This run uses the IHP SG13G2 PDK with a modified .lib file. The gates' delay, capacitance and power values were changed, so the results differ from those of the original IHP SG13G2. The other PDK files (.lef, .gds, wire RC) are unchanged.

--- src/rtl/sram_rw_r_arbiter_gf180_pkg.sv ---
// Shared definitions for the GF180 single-port SRAM read/write + read-only arbiter.
// Contents: word-size derivation, arbitration mode encodings, grant bundle type,
// last-grant state encoding and the byte-mask to active-low bit WEN expansion.
package sram_rw_r_arbiter_gf180_pkg;

    localparam int unsigned BITS_PER_BYTE  = 8;
    localparam int unsigned MAX_BYTE_COUNT = 8;
    localparam int unsigned MAX_WORD_SIZE  = BITS_PER_BYTE * MAX_BYTE_COUNT;

    localparam int unsigned ARB_PRIORITY    = 0;
    localparam int unsigned ARB_ROUND_ROBIN = 1;

    // Which port was granted alone most recently (round-robin memory).
    typedef enum logic {
        LAST_PRIMARY   = 1'b0,
        LAST_SECONDARY = 1'b1
    } last_grant_t;

    // Per-cycle decision of the grant unit.
    typedef struct packed {
        logic primary;
        logic secondary;
        logic merge;
    } grant_t;

    function automatic int unsigned word_size(input int unsigned byte_count);
        return BITS_PER_BYTE * byte_count;
    endfunction

    // Byte enables (active-high) to macro bit write enables (active-low).
    function automatic logic [MAX_WORD_SIZE-1:0] expand_wen(input logic [MAX_BYTE_COUNT-1:0] mask);
        logic [MAX_WORD_SIZE-1:0] wen;
        wen = '1;
        for (int unsigned k = 0; k < MAX_BYTE_COUNT; k++) begin
            wen[k*BITS_PER_BYTE +: BITS_PER_BYTE] = {BITS_PER_BYTE{~mask[k]}};
        end
        return wen;
    endfunction

endpackage

--- src/rtl/sram_rw_r_grant_gf180.sv ---
// Grant unit: decides per cycle which of the two ports owns the macro.
// Ports:
//   clk, rst_n          clock, async active-low reset
//   primary_req         primary request (already gated by reset)
//   secondary_req       secondary read request (already gated by reset)
//   primary_write       primary request is a write
//   address_equal       primary and secondary addresses match
//   grant_c             combinational grants + merge flag
// State: wait_count (mode 0 starvation counter), last_grant (mode 1 alternation).
module sram_rw_r_grant_gf180
    import sram_rw_r_arbiter_gf180_pkg::*;
#(
    parameter int unsigned ARBITRATION_MODE   = ARB_PRIORITY,
    parameter int unsigned SECONDARY_MAX_WAIT = 3
) (
    input  logic   clk,
    input  logic   rst_n,
    input  logic   primary_req,
    input  logic   secondary_req,
    input  logic   primary_write,
    input  logic   address_equal,
    output grant_t grant_c
);

    localparam int unsigned WAIT_W = $clog2(SECONDARY_MAX_WAIT + 1);
    localparam logic [WAIT_W-1:0] WAIT_LIMIT = WAIT_W'(SECONDARY_MAX_WAIT);

    logic [WAIT_W-1:0] wait_count;
    logic [WAIT_W-1:0] wait_count_next;
    last_grant_t       last_grant;
    last_grant_t       last_grant_next;
    logic              merge;
    logic              contention;
    logic              secondary_wins;

    // State register.
    always_ff @(posedge clk or negedge rst_n) begin
        if (!rst_n) begin
            wait_count <= '0;
            last_grant <= LAST_SECONDARY;
        end else begin
            wait_count <= wait_count_next;
            last_grant <= last_grant_next;
        end
    end

    // Grant decision and next state.
    always_comb begin
        grant_c         = '0;
        wait_count_next = '0;
        last_grant_next = last_grant;
        secondary_wins  = 1'b0;

        // Identical concurrent reads share one access.
        merge      = primary_req && secondary_req && !primary_write && address_equal;
        contention = primary_req && secondary_req && !merge;

        if (ARBITRATION_MODE == ARB_ROUND_ROBIN) begin
            secondary_wins = (last_grant == LAST_PRIMARY);
        end else begin
            secondary_wins = (wait_count == WAIT_LIMIT);
        end

        grant_c.merge     = merge;
        grant_c.primary   = primary_req && !(contention && secondary_wins);
        grant_c.secondary = secondary_req && !(contention && !secondary_wins);

        // Counter clears on any cycle the secondary is granted or idle.
        if (ARBITRATION_MODE == ARB_PRIORITY && secondary_req && !grant_c.secondary) begin
            wait_count_next = (wait_count == WAIT_LIMIT) ? wait_count : wait_count + 1'b1;
        end

        // Merged grants leave the alternation untouched.
        if (grant_c.primary && !grant_c.secondary) begin
            last_grant_next = LAST_PRIMARY;
        end else if (grant_c.secondary && !grant_c.primary) begin
            last_grant_next = LAST_SECONDARY;
        end
    end

endmodule

--- src/rtl/sram_rw_r_arbiter_gf180.sv ---
// Emulates a read/write primary port and a read-only secondary port on one
// single-port GF180 SRAM macro array by per-cycle arbitration.
// Ports:
//   clk, rst                      clock, async active-low reset
//   primary*                      R/W master: select, write enable, byte mask,
//                                 address, write data, read data, busy
//   secondary*                    read-only master: select, address, read data, busy
//   sram*                         macro interface: CEN/GWEN/WEN active-low,
//                                 address, write data, read data (1-cycle latency)
// Busy and sram* outputs are combinational from the requests and arbiter state;
// read data is the macro output in the cycle after acceptance, then held.
module sram_rw_r_arbiter_gf180
    import sram_rw_r_arbiter_gf180_pkg::*;
#(
    parameter int unsigned BYTE_COUNT         = 4,
    parameter int unsigned ADDRESS_SIZE       = 9,
    parameter int unsigned ARBITRATION_MODE   = ARB_PRIORITY,
    parameter int unsigned SECONDARY_MAX_WAIT = 3,
    localparam int unsigned WORD_SIZE         = word_size(BYTE_COUNT)
) (
    input  logic                    clk,
    input  logic                    rst,
    input  logic                    primarySelect,
    input  logic                    primaryWriteEnable,
    input  logic [BYTE_COUNT-1:0]   primaryWriteMask,
    input  logic [ADDRESS_SIZE-1:0] primaryAddress,
    input  logic [WORD_SIZE-1:0]    primaryDataWrite,
    output logic [WORD_SIZE-1:0]    primaryDataRead,
    output logic                    primaryBusy,
    input  logic                    secondarySelect,
    input  logic [ADDRESS_SIZE-1:0] secondaryAddress,
    output logic [WORD_SIZE-1:0]    secondaryDataRead,
    output logic                    secondaryBusy,
    output logic                    sramCEN,
    output logic                    sramGWEN,
    output logic [WORD_SIZE-1:0]    sramWEN,
    output logic [ADDRESS_SIZE-1:0] sramAddress,
    output logic [WORD_SIZE-1:0]    sramDataWrite,
    input  logic [WORD_SIZE-1:0]    sramDataRead
);

    grant_t                  grant;
    logic                    primary_req;
    logic                    secondary_req;
    logic                    primary_write_grant;
    logic [MAX_BYTE_COUNT-1:0] mask_ext;
    logic [MAX_WORD_SIZE-1:0]  wen_full;
    logic                    primary_pending;
    logic                    secondary_pending;
    logic [WORD_SIZE-1:0]    primary_hold;
    logic [WORD_SIZE-1:0]    secondary_hold;

    // No grants while reset is asserted, so Busy simply mirrors Select.
    assign primary_req   = primarySelect && rst;
    assign secondary_req = secondarySelect && rst;

    sram_rw_r_grant_gf180 #(
        .ARBITRATION_MODE   (ARBITRATION_MODE),
        .SECONDARY_MAX_WAIT (SECONDARY_MAX_WAIT)
    ) u_grant (
        .clk           (clk),
        .rst_n         (rst),
        .primary_req   (primary_req),
        .secondary_req (secondary_req),
        .primary_write (primaryWriteEnable),
        .address_equal (primaryAddress == secondaryAddress),
        .grant_c       (grant)
    );

    assign primaryBusy   = primarySelect && !grant.primary;
    assign secondaryBusy = secondarySelect && !grant.secondary;

    // Macro access mux.
    assign primary_write_grant = grant.primary && primaryWriteEnable;
    assign mask_ext            = MAX_BYTE_COUNT'(primaryWriteMask);
    assign wen_full            = expand_wen(mask_ext);

    assign sramCEN       = !(grant.primary || grant.secondary);
    assign sramGWEN      = !primary_write_grant;
    assign sramWEN       = primary_write_grant ? wen_full[WORD_SIZE-1:0] : '1;
    // Secondary address only when it owns the slot alone; a merge shares the primary address.
    assign sramAddress   = (grant.secondary && !grant.merge) ? secondaryAddress : primaryAddress;
    assign sramDataWrite = primaryDataWrite;

    // Read pipeline flags and per-port hold registers.
    always_ff @(posedge clk or negedge rst) begin
        if (!rst) begin
            primary_pending   <= 1'b0;
            secondary_pending <= 1'b0;
            primary_hold      <= '0;
            secondary_hold    <= '0;
        end else begin
            primary_pending   <= grant.primary && !primaryWriteEnable;
            secondary_pending <= grant.secondary;
            if (primary_pending) begin
                primary_hold <= sramDataRead;
            end
            if (secondary_pending) begin
                secondary_hold <= sramDataRead;
            end
        end
    end

    // Macro data passes straight through in the cycle after acceptance.
    assign primaryDataRead   = primary_pending   ? sramDataRead : primary_hold;
    assign secondaryDataRead = secondary_pending ? sramDataRead : secondary_hold;

endmodule
--- config.mk ---
export PLATFORM = ihp-sg13g2
export DESIGN_NAME = sram_rw_r_arbiter_gf180
export DESIGN_NICKNAME = d
export VERILOG_FILES = /design/src/rtl/sram_rw_r_arbiter_gf180_pkg.sv /design/src/rtl/sram_rw_r_grant_gf180.sv /design/src/rtl/sram_rw_r_arbiter_gf180.sv
export SDC_FILE = /design/constraint.sdc
export NUM_CORES = 1
export LEC_CHECK = 0
export BUFFER_PORTS_ARGS = -buffer_cell sg13g2_buf_2
export CAP_MARGIN = 40
export CORE_MARGIN = 25
export CORE_UTILIZATION = 40
export CTS_CLUSTER_SIZE = 6
export DETAILED_ROUTE_END_ITERATION = 10
export GPL_TIMING_DRIVEN = 1
export HOLD_SLACK_MARGIN = 0.1
export LIB_FILES = /design/modified/sg13g2_stdcell_typ_1p20V_25C.lib
export PLACE_DENSITY = 0.76
export SLEW_MARGIN = 0
export SYNTH_ARGS = -nofsm -noshare
export SYNTH_HDL_FRONTEND = slang
export SYNTH_SLANG_ARGS = --single-unit
--- constraint.sdc ---
create_clock -name clk -period 1.8 [get_ports clk]
set_clock_uncertainty 0.05 [all_clocks]
set_input_delay 0 -clock clk [delete_from_list [all_inputs] [get_ports clk]]
set_output_delay 0 -clock clk [all_outputs]
set_load 0.05 [all_outputs]
--- ihp-sg13g2_excerpts/config.mk ---
# Some lines of ihp-sg13g2/config.mk
# The design's config.mk overrides what is set with ?=.
export DONT_USE_CELLS += \
sg13g2_lgcp_1 \
sg13g2_sighold \
sg13g2_slgcp_1 \
sg13g2_dfrbp_2
export CORE_MARGIN ?= 17.5
export PLACE_DENSITY ?= 0.65
export MIN_ROUTING_LAYER    ?= Metal2
export MAX_ROUTING_LAYER    ?= Metal5
--- ihp-sg13g2_excerpts/tech.lef ---
# Some lines of ihp-sg13g2/lef/sg13g2_tech.lef
LAYER Metal2
  TYPE ROUTING ;
  DIRECTION VERTICAL ;
  PITCH 0.48 ;
  WIDTH 0.20 ;
END Metal2
LAYER Metal3
  TYPE ROUTING ;
  DIRECTION HORIZONTAL ;
  PITCH 0.42 ;
  WIDTH 0.20 ;
END Metal3
LAYER Metal4
  TYPE ROUTING ;
  DIRECTION VERTICAL ;
  PITCH 0.48 ;
  WIDTH 0.20 ;
END Metal4
LAYER Metal5
  TYPE ROUTING ;
  DIRECTION HORIZONTAL ;
  PITCH 0.42 ;
  WIDTH 0.20 ;
END Metal5
# Some lines of ihp-sg13g2/lef/sg13g2_stdcell.lef
SITE CoreSite
  CLASS CORE ;
  SIZE 0.48 BY 3.78 ;
END CoreSite
--- ihp-sg13g2_excerpts/setRC.tcl ---
# Some lines of ihp-sg13g2/setRC.tcl
# Resistance in kohm and capacitance in pF, per um of wire. Final timing uses extracted values instead.
set_layer_rc -layer Metal2 -resistance 2.53519E-03 -capacitance 1.69121E-04
set_layer_rc -layer Metal3 -resistance 1.54329E-03 -capacitance 1.82832E-04
set_layer_rc -layer Metal4 -resistance 6.31424E-04 -capacitance 1.66454E-04
set_layer_rc -layer Metal5 -resistance 6.84051E-04 -capacitance 8.57431E-05
set_wire_rc -signal -resistance 2.07259E-03 -capacitance 1.73072E-04
set_wire_rc -clock -resistance 2.48603E-03 -capacitance 1.44812E-04
--- ihp-sg13g2_excerpts/modified/cells.lib ---
/* modified .lib (not the original values) */
/* Excerpt of the modified library that the flow read. Cells: for some kinds of gate, the type with
   the most instances after synthesis. It also covers part of the worst setup path after layout.
   Delay tables are given for some arcs of that path, cut to the rows and columns near its slews and
   loads. Of an arc's conditions, only those that set its delay on the path are kept. Further tables
   are examples, with their first few index points only. Everything else is left out. */
/* /design/modified/sg13g2_stdcell_typ_1p20V_25C.lib (modified) */
library (sg13g2_stdcell_typ_1p20V_25C) {
  delay_model : table_lookup;
  capacitive_load_unit (1,pf);
  leakage_power_unit : "1pW";
  time_unit : "1ns";
  voltage_unit : "1V";
  input_threshold_pct_fall : 50;
  input_threshold_pct_rise : 50;
  nom_voltage : 1.2;
  output_threshold_pct_fall : 50;
  output_threshold_pct_rise : 50;
  slew_lower_threshold_pct_fall : 20;
  slew_lower_threshold_pct_rise : 20;
  slew_upper_threshold_pct_fall : 80;
  slew_upper_threshold_pct_rise : 80;
  power_lut_template (POWER_7x7ds1) {
    variable_1 : input_transition_time;
    variable_2 : total_output_net_capacitance;
  }
  lu_table_template (TIMING_DELAY_7x7ds1) {
    variable_1 : input_net_transition;
    variable_2 : total_output_net_capacitance;
  }
  power_lut_template (passive_POWER_7x1ds1) {
    variable_1 : input_transition_time;
  }
  cell (sg13g2_a21oi_1) {
    area : 9.072;
    cell_leakage_power : 165.992;
    pin (Y) {
      direction : "output";
      function : "!((A1*A2)+B1)";
    }
    pin (A1) {
      direction : "input";
      capacitance : 0.00301392;
      rise_capacitance : 0.00298592;
      fall_capacitance : 0.00304192;
    }
    pin (A2) {
      direction : "input";
      capacitance : 0.00304949;
      rise_capacitance : 0.00309582;
      fall_capacitance : 0.00300316;
    }
    pin (B1) {
      direction : "input";
      capacitance : 0.00287829;
      rise_capacitance : 0.0029488;
      fall_capacitance : 0.00280779;
    }
  }
  cell (sg13g2_a21oi_2) {
    area : 14.5152;
    pin (Y) {
      direction : "output";
      function : "!((A1*A2)+B1)";
      timing () {
        related_pin : "A1";
        timing_sense : negative_unate;
        timing_type : combinational;
        cell_rise (TIMING_DELAY_7x7ds1) {
          index_1 ("0.174, 0.3294");
          index_2 ("0.001, 0.0468, 0.078");
          values ( \
            "0.122767, 0.364172, 0.505064", \
            "0.145639, 0.437127, 0.58752" \
          );
        }
      }
    }
    pin (A1) {
      direction : "input";
      capacitance : 0.00581304;
      rise_capacitance : 0.00575811;
      fall_capacitance : 0.00586796;
    }
    pin (A2) {
      direction : "input";
      capacitance : 0.00608028;
      rise_capacitance : 0.00617136;
      fall_capacitance : 0.0059892;
    }
    pin (B1) {
      direction : "input";
      capacitance : 0.00564011;
      rise_capacitance : 0.00578165;
      fall_capacitance : 0.00549856;
    }
  }
  cell (sg13g2_and3_1) {
    area : 12.7008;
    cell_leakage_power : 244.926;
    pin (X) {
      direction : "output";
      function : "(A*B*C)";
      timing () {
        related_pin : "A";
        timing_sense : positive_unate;
        timing_type : combinational;
        cell_rise (TIMING_DELAY_7x7ds1) {
          index_1 ("0.0186, 0.0966");
          index_2 ("0.001, 0.0234");
          values ( \
            "0.0863044, 0.158888", \
            "0.116832, 0.189905" \
          );
        }
      }
    }
    pin (A) {
      direction : "input";
      capacitance : 0.00294144;
      rise_capacitance : 0.00293318;
      fall_capacitance : 0.00294968;
    }
    pin (B) {
      direction : "input";
      capacitance : 0.00291672;
      rise_capacitance : 0.00296557;
      fall_capacitance : 0.00286786;
    }
    pin (C) {
      direction : "input";
      capacitance : 0.00292608;
      rise_capacitance : 0.00298887;
      fall_capacitance : 0.00286329;
    }
  }
  cell (sg13g2_buf_1) {
    area : 7.2576;
    cell_leakage_power : 147.825;
    pin (X) {
      direction : "output";
      function : "A";
      internal_power () {
        related_pin : "A";
        rise_power (POWER_7x7ds1) {
          index_1 ("0.0186, 0.0966");
          index_2 ("0.001, 0.0234, 0.039");
          values ( \
            "0.00640015, 0.00685935, 0.00684756", \
            "0.00609622, 0.0064726, 0.00655862" \
          );
        }
      }
    }
    pin (A) {
      direction : "input";
      capacitance : 0.00217285;
      rise_capacitance : 0.00220102;
      fall_capacitance : 0.00214469;
    }
  }
  cell (sg13g2_buf_2) {
    area : 9.072;
    pin (X) {
      direction : "output";
      function : "A";
      timing () {
        related_pin : "A";
        timing_sense : positive_unate;
        timing_type : combinational;
        cell_fall (TIMING_DELAY_7x7ds1) {
          index_1 ("0.0186, 0.0966, 0.174, 0.3294");
          index_2 ("0.001, 0.0468, 0.078");
          values ( \
            "0.0561639, 0.112763, 0.14509", \
            "0.0895424, 0.147337, 0.179742", \
            "0.111487, 0.171034, 0.20358", \
            "0.142447, 0.206372, 0.238864" \
          );
        }
      }
    }
    pin (A) {
      direction : "input";
      capacitance : 0.00251449;
      rise_capacitance : 0.00255648;
      fall_capacitance : 0.0024725;
    }
  }
  cell (sg13g2_dfrbpq_1) {
    area : 48.9888;
    cell_leakage_power : 633.04;
    pin (Q) {
      direction : "output";
      function : "IQ";
      timing () {
        related_pin : "CLK";
        timing_sense : non_unate;
        timing_type : rising_edge;
        cell_rise (TIMING_DELAY_7x7ds1) {
          index_1 ("0.0186, 0.0966, 0.174");
          index_2 ("0.001, 0.0234, 0.039");
          values ( \
            "0.159438, 0.225987, 0.270169", \
            "0.197761, 0.264896, 0.309197", \
            "0.223943, 0.290955, 0.335244" \
          );
        }
      }
    }
    pin (CLK) {
      direction : "input";
      capacitance : 0.00324053;
      rise_capacitance : 0.00347414;
      fall_capacitance : 0.00296797;
      internal_power () {
        rise_power (passive_POWER_7x1ds1) {
          index_1 ("0.0186, 0.0966, 0.174");
          values ( \
            "0.0153551, 0.0148181, 0.0148548" \
          );
        }
      }
    }
    pin (D) {
      direction : "input";
      capacitance : 0.00166096;
      rise_capacitance : 0.00164915;
      fall_capacitance : 0.00167277;
    }
    pin (RESET_B) {
      direction : "input";
      capacitance : 0.00595139;
      rise_capacitance : 0.00596301;
      fall_capacitance : 0.0059417;
    }
    ff (IQ,IQN) {
      clear : "RESET_B'";
      clocked_on : "CLK";
      next_state : "D";
    }
  }
  cell (sg13g2_inv_1) {
    area : 5.4432;
    cell_leakage_power : 77.4939;
    pin (Y) {
      direction : "output";
      function : "!(A)";
      timing () {
        related_pin : "A";
        timing_sense : negative_unate;
        timing_type : combinational;
        cell_rise (TIMING_DELAY_7x7ds1) {
          index_1 ("0.0186, 0.0966");
          index_2 ("0.001, 0.0234");
          values ( \
            "0.027968, 0.11546", \
            "0.0541734, 0.173235" \
          );
        }
      }
    }
    pin (A) {
      direction : "input";
      capacitance : 0.00275275;
      rise_capacitance : 0.00280243;
      fall_capacitance : 0.00270308;
    }
  }
  cell (sg13g2_mux2_1) {
    area : 18.144;
    cell_leakage_power : 335.021;
    pin (X) {
      direction : "output";
      function : "(!S*A0)+(S*A1)";
      timing () {
        related_pin : "A0";
        timing_sense : positive_unate;
        timing_type : combinational;
        cell_rise (TIMING_DELAY_7x7ds1) {
          index_1 ("0.0186, 0.0966, 0.174");
          index_2 ("0.001, 0.0234, 0.039");
          values ( \
            "0.0948702, 0.179673, 0.232977", \
            "0.137516, 0.222718, 0.276138", \
            "0.166536, 0.252811, 0.306403" \
          );
        }
      }
      internal_power () {
        related_pin : "S";
        rise_power (POWER_7x7ds1) {
          index_1 ("0.0186, 0.0966");
          index_2 ("0.001, 0.0234");
          values ( \
            "0.0112552, 0.0117271", \
            "0.0111419, 0.0115899" \
          );
        }
      }
    }
    pin (A0) {
      direction : "input";
      capacitance : 0.00322544;
      rise_capacitance : 0.00327469;
      fall_capacitance : 0.00317617;
    }
    pin (A1) {
      direction : "input";
      capacitance : 0.00334615;
      rise_capacitance : 0.0033952;
      fall_capacitance : 0.00329709;
    }
    pin (S) {
      direction : "input";
      capacitance : 0.00585836;
      rise_capacitance : 0.00591204;
      fall_capacitance : 0.00580467;
    }
  }
  cell (sg13g2_nand2_1) {
    area : 7.2576;
    cell_leakage_power : 144.617;
    pin (Y) {
      direction : "output";
      function : "!(A*B)";
    }
    pin (A) {
      direction : "input";
      capacitance : 0.00314566;
      rise_capacitance : 0.00319113;
      fall_capacitance : 0.0031002;
    }
    pin (B) {
      direction : "input";
      capacitance : 0.00324615;
      rise_capacitance : 0.00337467;
      fall_capacitance : 0.00311762;
    }
  }
  cell (sg13g2_nand3_1) {
    area : 9.072;
    pin (Y) {
      direction : "output";
      function : "!(A*B*C)";
      timing () {
        related_pin : "C";
        timing_sense : negative_unate;
        timing_type : combinational;
        cell_fall (TIMING_DELAY_7x7ds1) {
          index_1 ("0.174, 0.3294, 0.6408");
          index_2 ("0.0234, 0.039, 0.0648");
          values ( \
            "0.227667, 0.313806, 0.454201", \
            "0.26884, 0.359942, 0.503376", \
            "0.337037, 0.43901, 0.593447" \
          );
        }
      }
    }
    pin (A) {
      direction : "input";
      capacitance : 0.00313895;
      rise_capacitance : 0.00317816;
      fall_capacitance : 0.00309974;
    }
    pin (B) {
      direction : "input";
      capacitance : 0.00328034;
      rise_capacitance : 0.00339525;
      fall_capacitance : 0.00316544;
    }
    pin (C) {
      direction : "input";
      capacitance : 0.0032473;
      rise_capacitance : 0.00337927;
      fall_capacitance : 0.00311532;
    }
  }
  cell (sg13g2_nand4_1) {
    area : 10.8864;
    pin (Y) {
      direction : "output";
      function : "!(A*B*C*D)";
      timing () {
        related_pin : "D";
        timing_sense : negative_unate;
        timing_type : combinational;
        cell_fall (TIMING_DELAY_7x7ds1) {
          index_1 ("0.0186, 0.0966, 0.174");
          index_2 ("0.001, 0.0234");
          values ( \
            "0.0754902, 0.23741", \
            "0.0990025, 0.263886", \
            "0.115115, 0.285227" \
          );
        }
      }
    }
    pin (A) {
      direction : "input";
      capacitance : 0.00312942;
      rise_capacitance : 0.00316369;
      fall_capacitance : 0.00309514;
    }
    pin (B) {
      direction : "input";
      capacitance : 0.00328127;
      rise_capacitance : 0.00338661;
      fall_capacitance : 0.00317592;
    }
    pin (C) {
      direction : "input";
      capacitance : 0.00330169;
      rise_capacitance : 0.00342088;
      fall_capacitance : 0.00318249;
    }
    pin (D) {
      direction : "input";
      capacitance : 0.00326928;
      rise_capacitance : 0.00340218;
      fall_capacitance : 0.00313639;
    }
  }
  cell (sg13g2_nor3_1) {
    area : 9.072;
    cell_leakage_power : 173.053;
    pin (Y) {
      direction : "output";
      function : "!(A+B+C)";
    }
    pin (A) {
      direction : "input";
      capacitance : 0.00331208;
      rise_capacitance : 0.00326714;
      fall_capacitance : 0.003357;
    }
    pin (B) {
      direction : "input";
      capacitance : 0.00332449;
      rise_capacitance : 0.00331392;
      fall_capacitance : 0.00333507;
    }
    pin (C) {
      direction : "input";
      capacitance : 0.00318864;
      rise_capacitance : 0.0032738;
      fall_capacitance : 0.00310347;
    }
  }
  cell (sg13g2_nor4_2) {
    area : 21.7728;
    pin (Y) {
      direction : "output";
      function : "!(A+B+C+D)";
      timing () {
        related_pin : "B";
        timing_sense : negative_unate;
        timing_type : combinational;
        cell_rise (TIMING_DELAY_7x7ds1) {
          index_1 ("0.0966, 0.174, 0.3294");
          index_2 ("0.001, 0.0468, 0.078");
          values ( \
            "0.209517, 0.648574, 0.942538", \
            "0.235772, 0.682336, 0.976921", \
            "0.271946, 0.746357, 1.04253" \
          );
        }
      }
    }
    pin (A) {
      direction : "input";
      capacitance : 0.00633477;
      rise_capacitance : 0.00626159;
      fall_capacitance : 0.00640794;
    }
    pin (B) {
      direction : "input";
      capacitance : 0.00628888;
      rise_capacitance : 0.00626979;
      fall_capacitance : 0.00630795;
    }
    pin (C) {
      direction : "input";
      capacitance : 0.00623927;
      rise_capacitance : 0.00627017;
      fall_capacitance : 0.00620837;
    }
    pin (D) {
      direction : "input";
      capacitance : 0.00608737;
      rise_capacitance : 0.00629055;
      fall_capacitance : 0.00588419;
    }
  }
  cell (sg13g2_o21ai_1) {
    area : 9.072;
    cell_leakage_power : 145.636;
    pin (Y) {
      direction : "output";
      function : "!((A1+A2)*B1)";
      timing () {
        related_pin : "A1";
        timing_sense : negative_unate;
        timing_type : combinational;
        cell_rise (TIMING_DELAY_7x7ds1) {
          index_1 ("0.0186, 0.0966");
          index_2 ("0.001, 0.0234");
          values ( \
            "0.0661731, 0.221391", \
            "0.0943948, 0.253472" \
          );
        }
      }
    }
    pin (A1) {
      direction : "input";
      capacitance : 0.00350641;
      rise_capacitance : 0.00360275;
      fall_capacitance : 0.00341008;
    }
    pin (A2) {
      direction : "input";
      capacitance : 0.00347422;
      rise_capacitance : 0.00366864;
      fall_capacitance : 0.00327981;
    }
    pin (B1) {
      direction : "input";
      capacitance : 0.00333802;
      rise_capacitance : 0.0034316;
      fall_capacitance : 0.00324443;
    }
  }
  cell (sg13g2_xor2_1) {
    area : 14.5152;
    cell_leakage_power : 201.451;
    pin (X) {
      direction : "output";
      function : "(A^B)";
      timing () {
        related_pin : "A";
        timing_sense : positive_unate;
        timing_type : combinational;
        when : "!B";
        cell_fall (TIMING_DELAY_7x7ds1) {
          index_1 ("0.0186, 0.0966");
          index_2 ("0.001, 0.0234");
          values ( \
            "0.119213, 0.202898", \
            "0.158552, 0.243615" \
          );
        }
      }
    }
    pin (A) {
      direction : "input";
      capacitance : 0.00804338;
      rise_capacitance : 0.00813911;
      fall_capacitance : 0.00794763;
    }
    pin (B) {
      direction : "input";
      capacitance : 0.00718985;
      rise_capacitance : 0.00730348;
      fall_capacitance : 0.00707623;
    }
  }
}
The following results are with the modified .lib, not the original.
* Yosys cells after proc, flatten, opt, wreduce, memory -nomap -nowiden *
Index checks and enable logic that the tools add are counted.

storage, ports and cells
  output and inout bits = 141
  register bits = 68
  logic and storage cells = 45

cells by class
  equality and inequality tests = 3
  bitwise gates (word level) = 4
  add/sub/neg operators = 1
  multiplexer cells = 6
  reduce and logical (&&, ||, !) cells = 26

operator list
  operator                                     number
  two-way mux 32 bit                           3
  logical AND 1 bit                            16
  == test 9 bit                                1
  logical NOT 1 bit                            9
  two-way mux 9 bit                            1
  two-way mux 2 bit                            2
  NOT 1 bit                                    4
  adder 2 x 1 -> 2 bit, second input constant  1
  == test 2 bit, second input constant         1
  != test 2 bit, second input constant         1
  logical OR 1 bit                             1

* Logic depth before layout (Yosys ltp) *
  depth in word-level cells = 12
  gate-level depth with buffers = 6

* Modules after synthesis *
From an unflattened synthesis, not the netlist that was laid out.

unflattened totals
  cell total of the unflattened synthesis = 248
  area total of the unflattened synthesis = 5,639.2 sq um

modules (own cells, without submodules)
  module                   area each (sq um)  instances  cells an instance
  sram_rw_r_arbiter_gf180  5,412.4            1          233
  sram_rw_r_grant_gf180    226.8              1          15

* Least setup slack after synthesis *
No wires, ideal clock.

  kind = input port to output port
  start = input port primaryAddress[3]
  end = output port sramWEN[10]
  required time = 1.750 ns
  stages = 6
  setup slack = 0.194 ns
  buffers on the path = 1
  arrival time = 1.556 ns
  cell sequence = xor2_1 > nor4_2 > nand4_1 > a21oi_2 > nand3_1 > buf_1

between the ends
  word-level cells in the longest chain between the ends = 9

RTL lines
  item                RTL line                       text
  start, declared     sram_rw_r_arbiter_gf180.sv:26  input logic [ADDRESS_SIZE-1:0] primaryAddress,
  == test 9 bit       sram_rw_r_arbiter_gf180.sv:66  .address_equal (primaryAddress == secondaryAddress),
  logical AND 1 bit   sram_rw_r_grant_gf180.sv:55    merge = primary_req && secondary_req && !primary_write && address_equal;
  logical NOT 1 bit   sram_rw_r_grant_gf180.sv:56    contention = primary_req && secondary_req && !merge;
  logical AND 1 bit   sram_rw_r_grant_gf180.sv:56
  logical AND 1 bit   sram_rw_r_grant_gf180.sv:65    grant_c.primary = primary_req && !(contention && secondary_wins);
  logical NOT 1 bit   sram_rw_r_grant_gf180.sv:65
  logical AND 1 bit   sram_rw_r_grant_gf180.sv:65
  logical AND 1 bit   sram_rw_r_arbiter_gf180.sv:74  assign primary_write_grant = grant.primary && primaryWriteEnable;
  two-way mux 32 bit  sram_rw_r_arbiter_gf180.sv:80  assign sramWEN = primary_write_grant ? wen_full[WORD_SIZE-1:0] : '1;
  end, declared       sram_rw_r_arbiter_gf180.sv:36  output logic [WORD_SIZE-1:0] sramWEN,

No other way between the ends.

* Final worst setup path *
  start = input port primaryAddress[3]
  end = output port sramWEN[5]

Same word-level chain as after synthesis.

* Cells and area after synthesis, for the excerpt's cell types *
instances and area
  cell             number  total area (sq um)
  mux2_1           72      1,306.4
  buf_1            69      500.8
  dfrbpq_1         68      3,331.2
  xor2_1           9       130.6
  nand2_1          6       43.5
  nand3_1          5       45.4
  a21oi_1          4       36.3
  nor3_1           3       27.2
  inv_1            3       16.3
  nand4_1          2       21.8
  nor4_2           1       21.8
  a21oi_2          1       14.5
  and3_1           1       12.7
  o21ai_1          1       9.1
  other types (7)  9       103.4
  total            254     5,621.0

* Cell delays on the worst setup path of the routed design *
With extracted wires. A load is pins plus wire; the timer also models wire resistance, so a delay can differ from the table's value at that load.

start of the path
  kind = input port to output port
  arrival at the input port = 0.0000 ns

arcs
  cell     pins     edges         wire delay to the input (ns)  slew at the input (ns)  fanout  output load (pF)  cell delay (ns)
  buf_2    A -> X   fall -> fall  0.0001                        0.0002                  2       0.0132            0.0633
  xor2_1   A -> X   fall -> fall  0.0001                        0.0292                  2       0.0133            0.1706
  nor4_2   B -> Y   fall -> rise  0.0002                        0.1280                  1       0.0036            0.2457
  nand4_1  D -> Y   rise -> fall  0.0000                        0.1724                  5       0.0215            0.2700
  a21oi_2  A1 -> Y  fall -> rise  0.0002                        0.2413                  6       0.0318            0.3090
  nand3_1  C -> Y   rise -> fall  0.0006                        0.2558                  8       0.0349            0.3145
  buf_2    A -> X   fall -> fall  0.0004                        0.2844                  1       0.0586            0.2076

at the end point
  arrival time = 1.5836 ns
  required time = 1.7500 ns
  setup slack = 0.1664 ns

The following results are with the modified .lib, not the original.
==> summary.log <==
[status] result of the run complete, but fails checks
[status] failing checks max-fanout violations
[drt] number of routed nets with antenna violations 0
[sta] minimum clock period 1634 ps
[synthesis] number of instances in the synthesized netlist 254
[synthesis] number of warnings printed during yosys synthesis 1
[clock_network] TritonCTS Buffers 17
[power_and_ir_drop] Static Leakage 671.5 nW
[synthesis] Cell Area, Synth 5621 um2
[drt] Routed Wire Length 17.40 mm
[critical_path] class of the most critical setup path input port to primary output
[floorplanning] Well-Tap Cells 0
[placement] HPWL Detailed 11.70 mm
[worst_hold_path] Hold Crit Depth 3
[floorplanning] I/O pin count 232
[run] number of maximum-capacitance constraint violations 0
[synthesis] Synth top cells by count mux2_1, buf_1, dfrbpq_1, xor2_1, nand2_1
[power_and_ir_drop] worst IR drop on VDD 7.915 mV
[placement] count of input and output buffers 167
[synthesis] Synth area leaders dfrbpq_1, mux2_1, buf_1
[placement] dpl cell area 6800 um2
[sta] Final Max Tran Viols 0
[critical_path] CP Capture Type primary output
[clock_network] clk sink count 68
[drt] routed via count divided by cell count 5.347
[drt] total via count after detailed routing 2529
[final_layout] final antenna diode count 0
[final_layout] fraction of final layout cells sized beyond drive strength 1 43.34%
[synthesis] top-count cell post-synth mux2_1
[critical_path] r2r worst-path depth 4
[sta] setup repair after global routing missed its margin false
[sta] headroom to the max-slew limit 88.66%
[final_layout] synthesis-to-finish area growth 51.45%
[sta] slew at the pin closest to its max-slew limit 284.4 ps
[final_layout] Post-layout nets 554
[synthesis] sequential-to-total area share from yosys stat 59.26%
[synthesis] post-synthesis net count 345
[critical_path] Critical Path RT 1750 ps
[synthesis] count of unique library cells instantiated by Yosys 21
[critical_path] startpoint class of the critical path input port
[floorplanning] area of the core region 13390 um2
[grt] wire length of the first global-routing pass 24.64 mm
[grt] initial antenna violation count 0
[critical_path] Critical Path AT 1580 ps
[synthesis] fraction of synthesized cell area taken by the top area cell type 59.26%
[floorplanning] Die X-Extent 168.5 um
[final_layout] final std cells w/o fill 473
[worst_hold_path] class of the most critical hold timing path input port to primary output
[drt] WL/cell 36.78 um
[sta] final-layout setup total negative slack 0 ps
[clock_network] CTS tree done
[clock_network] buffers inserted during post-CTS setup optimization 0
[sta] top achievable clock speed 0.6122 GHz
[synthesis] number of flip-flops and latches in the synthesized netlist 68
[sta] pins over their fanout limit 1
[sta] number of failing hold endpoints at the final stage 0
[clock_network] count of H-tree levels built during CTS 4
[clock_network] CTS Root Buffer Type buf_4
[synthesis] Synth Flop Type dfrbpq_1
[clock_network] Max clock buf depth 2
[floorplanning] vertical die dimension 168.5 um
[floorplanning] area of the die 28410 um2
[grt] pin count of the biggest net entering global routing 17
[power_and_ir_drop] Power Density 723.7 nW/um2
[clock_network] clock latency at the later pin of the worst-skew pair 290 ps
[critical_path] CP Max Fanout 8
[grt] vias in the first global route 2819
[placement] number of instances in the placed design 374
[placement] RePlAce Congestion 0.5845
[synthesis] cell taking the most area after synthesis dfrbpq_1
[drt] number of DRC markers in iteration 0 97
[drt] router iterations before antenna repair 4
[final_layout] final cell area excluding filler cells 8513 um2
[floorplanning] initial cell density of the core 41.98%
[grt] overall track demand over capacity in global routing 8.222%
[floorplanning] number of placement rows 30
[sta] final period utilization 90.75%
[grt] sum of overflow across all layers after global routing 0
[sta] setup violators final 0
[synthesis] average cell area after synthesis 22.13 um2
[drt] post-route DRC violation count 0
repair_timing:
| action | CTS | global route |
|---|---|---|
| hold endpoints to repair | 104 | 0 |
| endpoints found under the setup margin | 0 | 5 |
| gates resized for setup | 0 | 1 |
| hold buffers | 70 | 0 |
where the power goes:
group          switching (mW)  internal (mW)
clock network           0.449           1.01
logic                   0.859          0.502
registers              0.0537           3.28
logic make-up after synthesis:
group           count (synthesis)  share of synthesized area (%)
simple gates                   25                          4.293
flops                          68                          59.26
compound gates                  6                          1.065
buf+inv                        72                          9.199
xor+xnor                       10                          2.582
mux                            73                          23.60
stage by stage:
stage / utilization (%) / worst slack [ps] / power, mW / hold slack [ps]
5_1_grt: 63.58 / 31.45 / 6.338 / 208.8
6_report: 63.58 / 166.4 / 6.161 / 212.7
3_5_place_dp: 50.79 / 181.1 / 4.551 / -49.80
4_1_cts: 63.55 / 125.5 / 6.191 / 203.5
2_1_floorplan: - / 194.0 / 4.217 / 48.95
3_3_place_gp: 50.79 / 263.7 / 4.533 / -49.80
critical path: stages:
cell,delay (ps)
buf_2,60
xor2_1,170
nor4_2,250
nand4_1,270
a21oi_2,310
nand3_1,310
buf_2,210
final cells by class:
class | count | area (um2)
timing repair buffer | 259 | 2823
inverter | 3 | 16.33
sequential | 68 | 3331
fill | 610 | 4877
clock buffer | 29 | 566.1
multi-input combinational | 114 | 1776
registers in the layout, indices dropped and copies added (netlist names):
register	cells
u_grant.wait_count	2
primary_pending	1
secondary_pending	1
primary_hold	32
secondary_hold	32
metal layers:
| metal | global-route usage (%) | routed length, um | vias up |
|---|---|---|---|
| Metal5 | 0 | 0 | - |
| Metal2 | 17.72 | 7834 | 1192 |
| Metal1 | - | - | 1294 |
| Metal4 | 0.06317 | 228 | 0 |
| Metal3 | 15.30 | 9335 | 43 |
layout by cell type (no fill, tap or decap), drive strengths merged, types with 2 or more instances in the layout:
master,count
nor4,2
xor2,9
nand3,5
mux2,73
dfrbpq,68
inv,3
nor3,4
buf,218
nand2,6
nor2,4
nand4,2
a21oi,5
dlygate4sd3,70
final timing paths:
check	start	to	slack, ps
worst max register to register	u_grant.wait_count[0]	primary_pending	490
worst max-delay path	primaryAddress[3]	sramWEN[5]	170
worst min register to register	secondary_hold[15]	secondary_hold[15]	300
max in group asynchronous	rst	primary_hold[7]	300
min in group asynchronous	rst	primary_hold[12]	400
worst min-delay path	secondarySelect	sramCEN	210
No activity file was read; power rests on OpenSTA's default activity.
